==> src/rtl/apb_slave_mem_if.sv <==
// APB bus bundle between the bridge (master) and apb_slave_mem (slave).
// Clock and reset stay as plain ports on the modules that use this bundle.
interface apb_slave_mem_if #(
  parameter int NUM_SLAVES = 4
);
  logic [NUM_SLAVES-1:0] PSELx;
  logic                  PENABLE;
  logic                  PWRITE;
  logic [31:0]           PADDR;
  logic [31:0]           PWDATA;
  logic [31:0]           PRDATA;

  modport master (
    output PSELx, PENABLE, PWRITE, PADDR, PWDATA,
    input  PRDATA
  );

  modport slave (
    input  PSELx, PENABLE, PWRITE, PADDR, PWDATA,
    output PRDATA
  );
endinterface

==> src/rtl/apb_slave_mem.sv <==
// APB responder: NUM_SLAVES word-addressed banks of DEPTH words, with two-phase protocol checking.
// Define APB_SLV_PROT_CHECK_EN to build the prot_err / err_cnt reporting; otherwise both read as 0.
module apb_slave_mem #(
  parameter int NUM_SLAVES = 4,
  parameter int DEPTH      = 16
) (
  input  logic           HCLK,
  input  logic           HRESET,
  apb_slave_mem_if.slave apb,
  output logic           prot_err,
  output logic [7:0]     err_cnt
);

  localparam int AW = $clog2(DEPTH);
  localparam int SW = (NUM_SLAVES > 1) ? $clog2(NUM_SLAVES) : 1;

  typedef enum logic [1:0] {
    ST_IDLE   = 2'd0,
    ST_SETUP  = 2'd1,
    ST_ACCESS = 2'd2
  } state_e;

  function automatic logic multi_hot(input logic [NUM_SLAVES-1:0] v);
    logic seen;
    logic multi;
    seen  = 1'b0;
    multi = 1'b0;
    for (int i = 0; i < NUM_SLAVES; i++) begin
      multi = multi | (seen & v[i]);
      seen  = seen | v[i];
    end
    return multi;
  endfunction

  function automatic logic [SW-1:0] onehot_idx(input logic [NUM_SLAVES-1:0] v);
    logic [SW-1:0] idx;
    idx = {SW{1'b0}};
    for (int i = 0; i < NUM_SLAVES; i++) begin
      idx = idx | ({SW{v[i]}} & SW'(i));
    end
    return idx;
  endfunction

  function automatic logic [AW-1:0] word_of(input logic [31:0] addr);
    return addr[AW+1:2];
  endfunction

  state_e                state_q, state_d;
  logic [NUM_SLAVES-1:0] sel_q, sel_d;
  logic [31:0]           addr_q, addr_d;
  logic                  write_q, write_d;
  logic                  drop_q, drop_d;
  logic [31:0]           prdata_q, prdata_d;
  logic [31:0]           mem_q [NUM_SLAVES][DEPTH];

  logic                  multi_s;
  logic                  match_s;
  logic                  illegal_s;
  logic                  mem_we_s;
  logic [SW-1:0]         rd_bank_s;
  logic [AW-1:0]         rd_word_s;
  logic [SW-1:0]         wr_bank_s;
  logic [AW-1:0]         wr_word_s;

  assign multi_s   = multi_hot(apb.PSELx);
  assign match_s   = (apb.PSELx == sel_q) && (apb.PADDR == addr_q) && (apb.PWRITE == write_q);
  // PENABLE is only legal in the cycle right after a setup that is still held unchanged.
  assign illegal_s = multi_s || (apb.PENABLE && !((state_q == ST_SETUP) && match_s));
  assign rd_bank_s = onehot_idx(apb.PSELx);
  assign rd_word_s = word_of(apb.PADDR);
  assign wr_bank_s = onehot_idx(sel_q);
  assign wr_word_s = word_of(addr_q);

  // Next-state, setup latching, read-data load and write strobe.
  always_comb begin
    state_d  = state_q;
    sel_d    = sel_q;
    addr_d   = addr_q;
    write_d  = write_q;
    drop_d   = drop_q;
    prdata_d = 32'h0000_0000;
    mem_we_s = 1'b0;
    // drop_q marks the remaining cycles of an already-rejected transfer so it is reported once.
    if (illegal_s) begin
      state_d = ST_IDLE;
      drop_d  = 1'b1;
    end else if (apb.PENABLE) begin
      state_d  = ST_ACCESS;
      drop_d   = 1'b0;
      mem_we_s = write_q;
    end else if (|apb.PSELx) begin
      state_d  = ST_SETUP;
      drop_d   = 1'b0;
      sel_d    = apb.PSELx;
      addr_d   = apb.PADDR;
      write_d  = apb.PWRITE;
      prdata_d = apb.PWRITE ? 32'h0000_0000 : mem_q[rd_bank_s][rd_word_s];
    end else begin
      state_d = ST_IDLE;
      drop_d  = 1'b0;
    end
  end

  // Control registers, read-data register and bank storage.
  always_ff @(posedge HCLK or posedge HRESET) begin
    if (HRESET) begin
      state_q  <= ST_IDLE;
      sel_q    <= {NUM_SLAVES{1'b0}};
      addr_q   <= 32'h0000_0000;
      write_q  <= 1'b0;
      drop_q   <= 1'b0;
      prdata_q <= 32'h0000_0000;
      for (int b = 0; b < NUM_SLAVES; b++) begin
        for (int w = 0; w < DEPTH; w++) begin
          mem_q[b][w] <= 32'h0000_0000;
        end
      end
    end else begin
      state_q  <= state_d;
      sel_q    <= sel_d;
      addr_q   <= addr_d;
      write_q  <= write_d;
      drop_q   <= drop_d;
      prdata_q <= prdata_d;
      if (mem_we_s) begin
        mem_q[wr_bank_s][wr_word_s] <= apb.PWDATA;
      end
    end
  end

  assign apb.PRDATA = prdata_q;

`ifdef APB_SLV_PROT_CHECK_EN
  logic       prot_err_q, prot_err_d;
  logic [7:0] err_cnt_q, err_cnt_d;
  logic       new_viol_s;

  assign new_viol_s = illegal_s && !drop_q;

  // Sticky flag and saturating violation counter.
  always_comb begin
    prot_err_d = prot_err_q;
    err_cnt_d  = err_cnt_q;
    if (new_viol_s) begin
      prot_err_d = 1'b1;
      if (err_cnt_q != 8'hFF) begin
        err_cnt_d = err_cnt_q + 8'd1;
      end else begin
        err_cnt_d = err_cnt_q;
      end
    end else begin
      prot_err_d = prot_err_q;
    end
  end

  // Reporting registers, cleared only by reset.
  always_ff @(posedge HCLK or posedge HRESET) begin
    if (HRESET) begin
      prot_err_q <= 1'b0;
      err_cnt_q  <= 8'h00;
    end else begin
      prot_err_q <= prot_err_d;
      err_cnt_q  <= err_cnt_d;
    end
  end

  assign prot_err = prot_err_q;
  assign err_cnt  = err_cnt_q;
`else
  assign prot_err = 1'b0;
  assign err_cnt  = 8'h00;
`endif

endmodule

==> src/flat_wrapper.sv <==
// flat-port wrapper written by rule: the top's interface ports become plain ports
module apb_slave_mem_flat 
#(
  parameter int NUM_SLAVES = 4,
  parameter int DEPTH      = 16
)
  (HCLK, HRESET, prot_err, err_cnt, apb_PSELx, apb_PENABLE, apb_PWRITE, apb_PADDR, apb_PWDATA, apb_PRDATA);
  apb_slave_mem_if #(.NUM_SLAVES(NUM_SLAVES)) apb_i ();
  input  logic HCLK;
  input  logic HRESET;
  output logic prot_err;
  output logic [7:0] err_cnt;
  input wire logic [$bits(apb_i.PSELx)-1:0] apb_PSELx;
  input wire logic [$bits(apb_i.PENABLE)-1:0] apb_PENABLE;
  input wire logic [$bits(apb_i.PWRITE)-1:0] apb_PWRITE;
  input wire logic [$bits(apb_i.PADDR)-1:0] apb_PADDR;
  input wire logic [$bits(apb_i.PWDATA)-1:0] apb_PWDATA;
  output wire logic [$bits(apb_i.PRDATA)-1:0] apb_PRDATA;
  assign apb_i.PSELx = apb_PSELx;
  assign apb_i.PENABLE = apb_PENABLE;
  assign apb_i.PWRITE = apb_PWRITE;
  assign apb_i.PADDR = apb_PADDR;
  assign apb_i.PWDATA = apb_PWDATA;
  assign apb_PRDATA = apb_i.PRDATA;
  apb_slave_mem #(.NUM_SLAVES(NUM_SLAVES), .DEPTH(DEPTH)) u_core (.HCLK(HCLK), .HRESET(HRESET), .apb(apb_i), .prot_err(prot_err), .err_cnt(err_cnt));
endmodule
==> config.mk <==
export PLATFORM = ihp-sg13g2
export DESIGN_NAME = apb_slave_mem_flat
export DESIGN_NICKNAME = d
export VERILOG_FILES = /design/src/rtl/apb_slave_mem_if.sv /design/src/rtl/apb_slave_mem.sv /design/src/flat_wrapper.sv
export SDC_FILE = /design/constraint.sdc
export NUM_CORES = 2
export LEC_CHECK = 0
export ABC_CLOCK_PERIOD_IN_PS = 92900
export BUFFER_PORTS_ARGS = -buffer_cell sg13g2_buf_2
export CORE_MARGIN = 25
export CORE_UTILIZATION = 50
export DETAILED_ROUTE_END_ITERATION = 6
export PLACE_DENSITY_LB_ADDON = 0.25
export SYNTH_ARGS = -nofsm -noshare
export SYNTH_HDL_FRONTEND = slang
export SYNTH_SLANG_ARGS = --single-unit
==> constraint.sdc <==
create_clock -name HCLK -period 92.9 [get_ports HCLK]
set_input_delay 27.87 -clock HCLK [delete_from_list [all_inputs] [get_ports HCLK]]
set_output_delay 27.87 -clock HCLK [all_outputs]
set_load 0.05 [all_outputs]
==> flow_metrics.env <==
export IMPL_fp_dieH_um=661
export IMPL_dp_hpwl_mm=310
export IMPL_cts_hold_buf=0
export IMPL_grt_pass1_vias=70600
export IMPL_drt_wl_total_mm=415
export IMPL_powerDensity_nw_per_um2=11.0
export IMPL_die_area_um2=438000
export IMPL_netlist_instances=7974
export IMPL_drcViolationCount=0
export IMPL_synth_comb_area_leader="multiplexers"
export IMPL_syn_avg_cell_area_um2=23.4
export IMPL_drive_above_1_share=0.0585
export IMPL_reg2reg_depth=12
export IMPL_tap_cells=0
export IMPL_violations="fanout limit"
export IMPL_io_pins=113
export IMPL_period_share=0.339
export IMPL_die_w_um=661
export IMPL_ys_ff_latch=2119
export IMPL_irDropWorstVdd_v=0.000279
export IMPL_grt_pass1_wl_mm=598
export IMPL_yosys_area_top_type="dfrbpq_1"
export IMPL_crit_type="input port to async pin"
export IMPL_max_cap_viol_count=0
export IMPL_drtAntennaViolNets=0
export IMPL_dr_pass1_iters=5
export IMPL_metal3_length_mm=191
export IMPL_startpoint_type="input port"
export IMPL_area_growth_pct=8.00
export IMPL_cp_end_kind="async pin"
export IMPL_cts_setup_buffers=0
export IMPL_period_needed_ns=31.50
export IMPL_dpl_cell_area_um2=185000
export IMPL_synth_area_leaders="dfrbpq_1, mux2_1, o21ai_1"
export IMPL_synth_compound_area_share=0.0660
export IMPL_hp_start="u_core.mem_q[488]"
export IMPL_port_buffers=103
export IMPL_min_to="u_core.mem_q[488]"
export IMPL_start_util=0.503
export IMPL_std_cell_rows=161
export IMPL_crit_chain="buf_2 -> inv_1 -> buf_1 -> buf_1 -> buf_1 -> buf_1 -> buf_1 -> buf_1 -> buf_1 -> buf_1 -> buf_1 -> buf_1 -> buf_1 -> buf_1 -> buf_1 -> buf_1 -> buf_1 -> buf_1"
export IMPL_grtUsageTotal=0.119
export IMPL_cts_buffers=346
export IMPL_hold_viol_final=0
export IMPL_clk_latency_ns=0.47
export IMPL_overflow=0
export IMPL_path_max_fanout=8
export IMPL_core_area_um2=372000
export IMPL_worstReg2RegStart="u_core.write_q"
export IMPL_final_util=0.543
export IMPL_clock_path_buffers=4
export IMPL_wl_metal2_mm=209
export IMPL_critical_path_slowest_cell="buf_1"
export IMPL_synth_xor_area_share=0.00241
export IMPL_clock_skew_ns=0.0245
export IMPL_path_clk_slew_ns=0.02
export IMPL_ys_warn_count=1
export IMPL_gp_congestion=0.520
export IMPL_r2r_end="u_core.mem_q[1140]"
export IMPL_final_nets=9010
export IMPL_finalMaxSlewViolations=0
export IMPL_clock_fmax_ghz=0.0317
export IMPL_cts_tree="done"
export IMPL_setup_tns_ns=0
export IMPL_crit_top_cell="buf_1"
export IMPL_fin_area_um2=202000
export IMPL_drv_fanout=2
export IMPL_wl_metal4_mm=14.6
export IMPL_grt_max_degree=17
export IMPL_hp_class="register to register"
export IMPL_ctsResizeCount=0
export IMPL_synth_cell_types=39
export IMPL_cts_sinks=2119
export IMPL_cts_root_buf="buf_16"
export IMPL_ys_seq_area_frac=0.555
export IMPL_report_final_setup_viol=0
export IMPL_synthSimpleGateAreaFrac=0.0566
export IMPL_antenna_found_initial=2
export IMPL_wl_per_cell_um=46.3
export IMPL_required_ns=93.19
export IMPL_synth_ff_type="dfrbpq_1"
export IMPL_leakage_nw=12100
export IMPL_route_vias_total=67000
export IMPL_synthMuxAreaShare=0.243
export IMPL_post_drt_via_cell_ratio=7.47
export IMPL_synth_top_area_frac=0.555
export IMPL_syn_area_um2=187000
export IMPL_mostFrequentLayoutCells="mux2_1, dfrbpq_1, buf_1, o21ai_1, nand2b_1"
export IMPL_drt_initial_drc_count=4235
export IMPL_layout_commonest_cell="mux2_1"
export IMPL_r2r_setup_slack_ns=89.31
export IMPL_worst_slew_pin_slew_ns=1.36
export IMPL_critPathMaxStageDelay_ns=0.26
export IMPL_whs_path_depth=1
export IMPL_status="finished, violations left"
export IMPL_multi_input_area_um2=68900
export IMPL_slew_headroom=0.456
export IMPL_rsz0062_at_grt="no"
export IMPL_cts_htree_levels=6
export IMPL_num_fill_cells=18600
export IMPL_crit_arrival_ns=31.78
export IMPL_ff_latch_area_um2=104000
[registers in the layout, summed over array words and instances, names as in the netlist]
register,cells
u_core.apb.PRDATA,32
u_core.sel_q,4
u_core.mem_q,2048
u_core.write_q,1
u_core.state_q,2
u_core.addr_q,32
[cell type report]
cell class / count / area share
Tie cell: 9 / 0.000323
Timing Repair Buffer: 1510 / 0.0552
Antenna cell: 1 / 0.0000270
Clock inverter: 1 / 0.0000270
Multi-Input combinational cell: 4754 / 0.341
Inverter: 198 / 0.00539
Sequential cell: 2119 / 0.514
Clock buffer: 373 / 0.0838
[critical path: cells and delay by family]
kind / cells / cell delay (ns)
buffers and inverters: 18 / 3.89
[stage by stage]
step	cells	worst slack (ns)	total power, mW	hold slack [ns]
after floorplan	7982	29.41	1.46	0.297
after global placement	8590	61.15	1.35	0.306
after detailed placement	8590	60.93	1.35	0.307
after CTS	8964	61.55	2.21	0.314
after global routing	8964	61.25	2.25	0.317
final	8965	61.40	2.22	0.313
[cell families after synthesis]
logic type	after synthesis
buffers and inverters	1100
DFF	2119
AOI/OAI and AO/OA	1215
other	1
xor gates and xnor gates	31
muxes	2331
and+or+nand+nor	1177
[Yosys cell counts, types with 10 or more instances]
master / count
nand2b_1: 581
xnor2_1: 25
a221oi_1: 193
a21o_1: 24
nor3_1: 36
nand4_1: 47
dfrbpq_1: 2119
buf_4: 84
nand2_2: 19
buf_8: 129
nor2b_2: 15
inv_1: 194
buf_16: 94
and2_1: 35
buf_2: 188
mux2_1: 2170
and4_1: 21
nor4_1: 10
o21ai_1: 811
nor2_1: 193
a21oi_1: 87
a22oi_1: 100
nand3_1: 49
mux4_1: 161
nor2b_1: 58
buf_1: 407
nand2_1: 89
[power breakdown]
part | internal [mW] | total [mW] | switching (mW)
registers | 1.24 | 1.24 | 0.00230
clock network | 0.584 | 0.885 | 0.291
logic | 0.0307 | 0.0940 | 0.0621
total | 1.86 | 2.22 | 0.355
[metal layers]
layer   vias to the layer above  track usage  share of wire
Metal1                    32000            -              -
Metal5                        -    0.0000921        0.00047
Metal3                     1649        0.197           0.46
Metal4                       20      0.00485          0.035
Metal2                    33300        0.280           0.50
[worst max-delay path by stage]
stage	cells past startpoint	slack, ns	to	startpoint
finish	18	61.40	u_core.mem_q[1248]	HRESET
detailed placement	18	60.93	u_core.mem_q[1768]	HRESET
CTS	18	61.55	u_core.apb.PRDATA[0]	HRESET
global route	18	61.25	u_core.apb.PRDATA[0]	HRESET
floorplan	1	29.41	u_core.addr_q[0]	HRESET
global placement	14	61.15	u_core.mem_q[1134]	apb_PSELx[3]
Note: power is estimated with default switching activity, not from simulation.
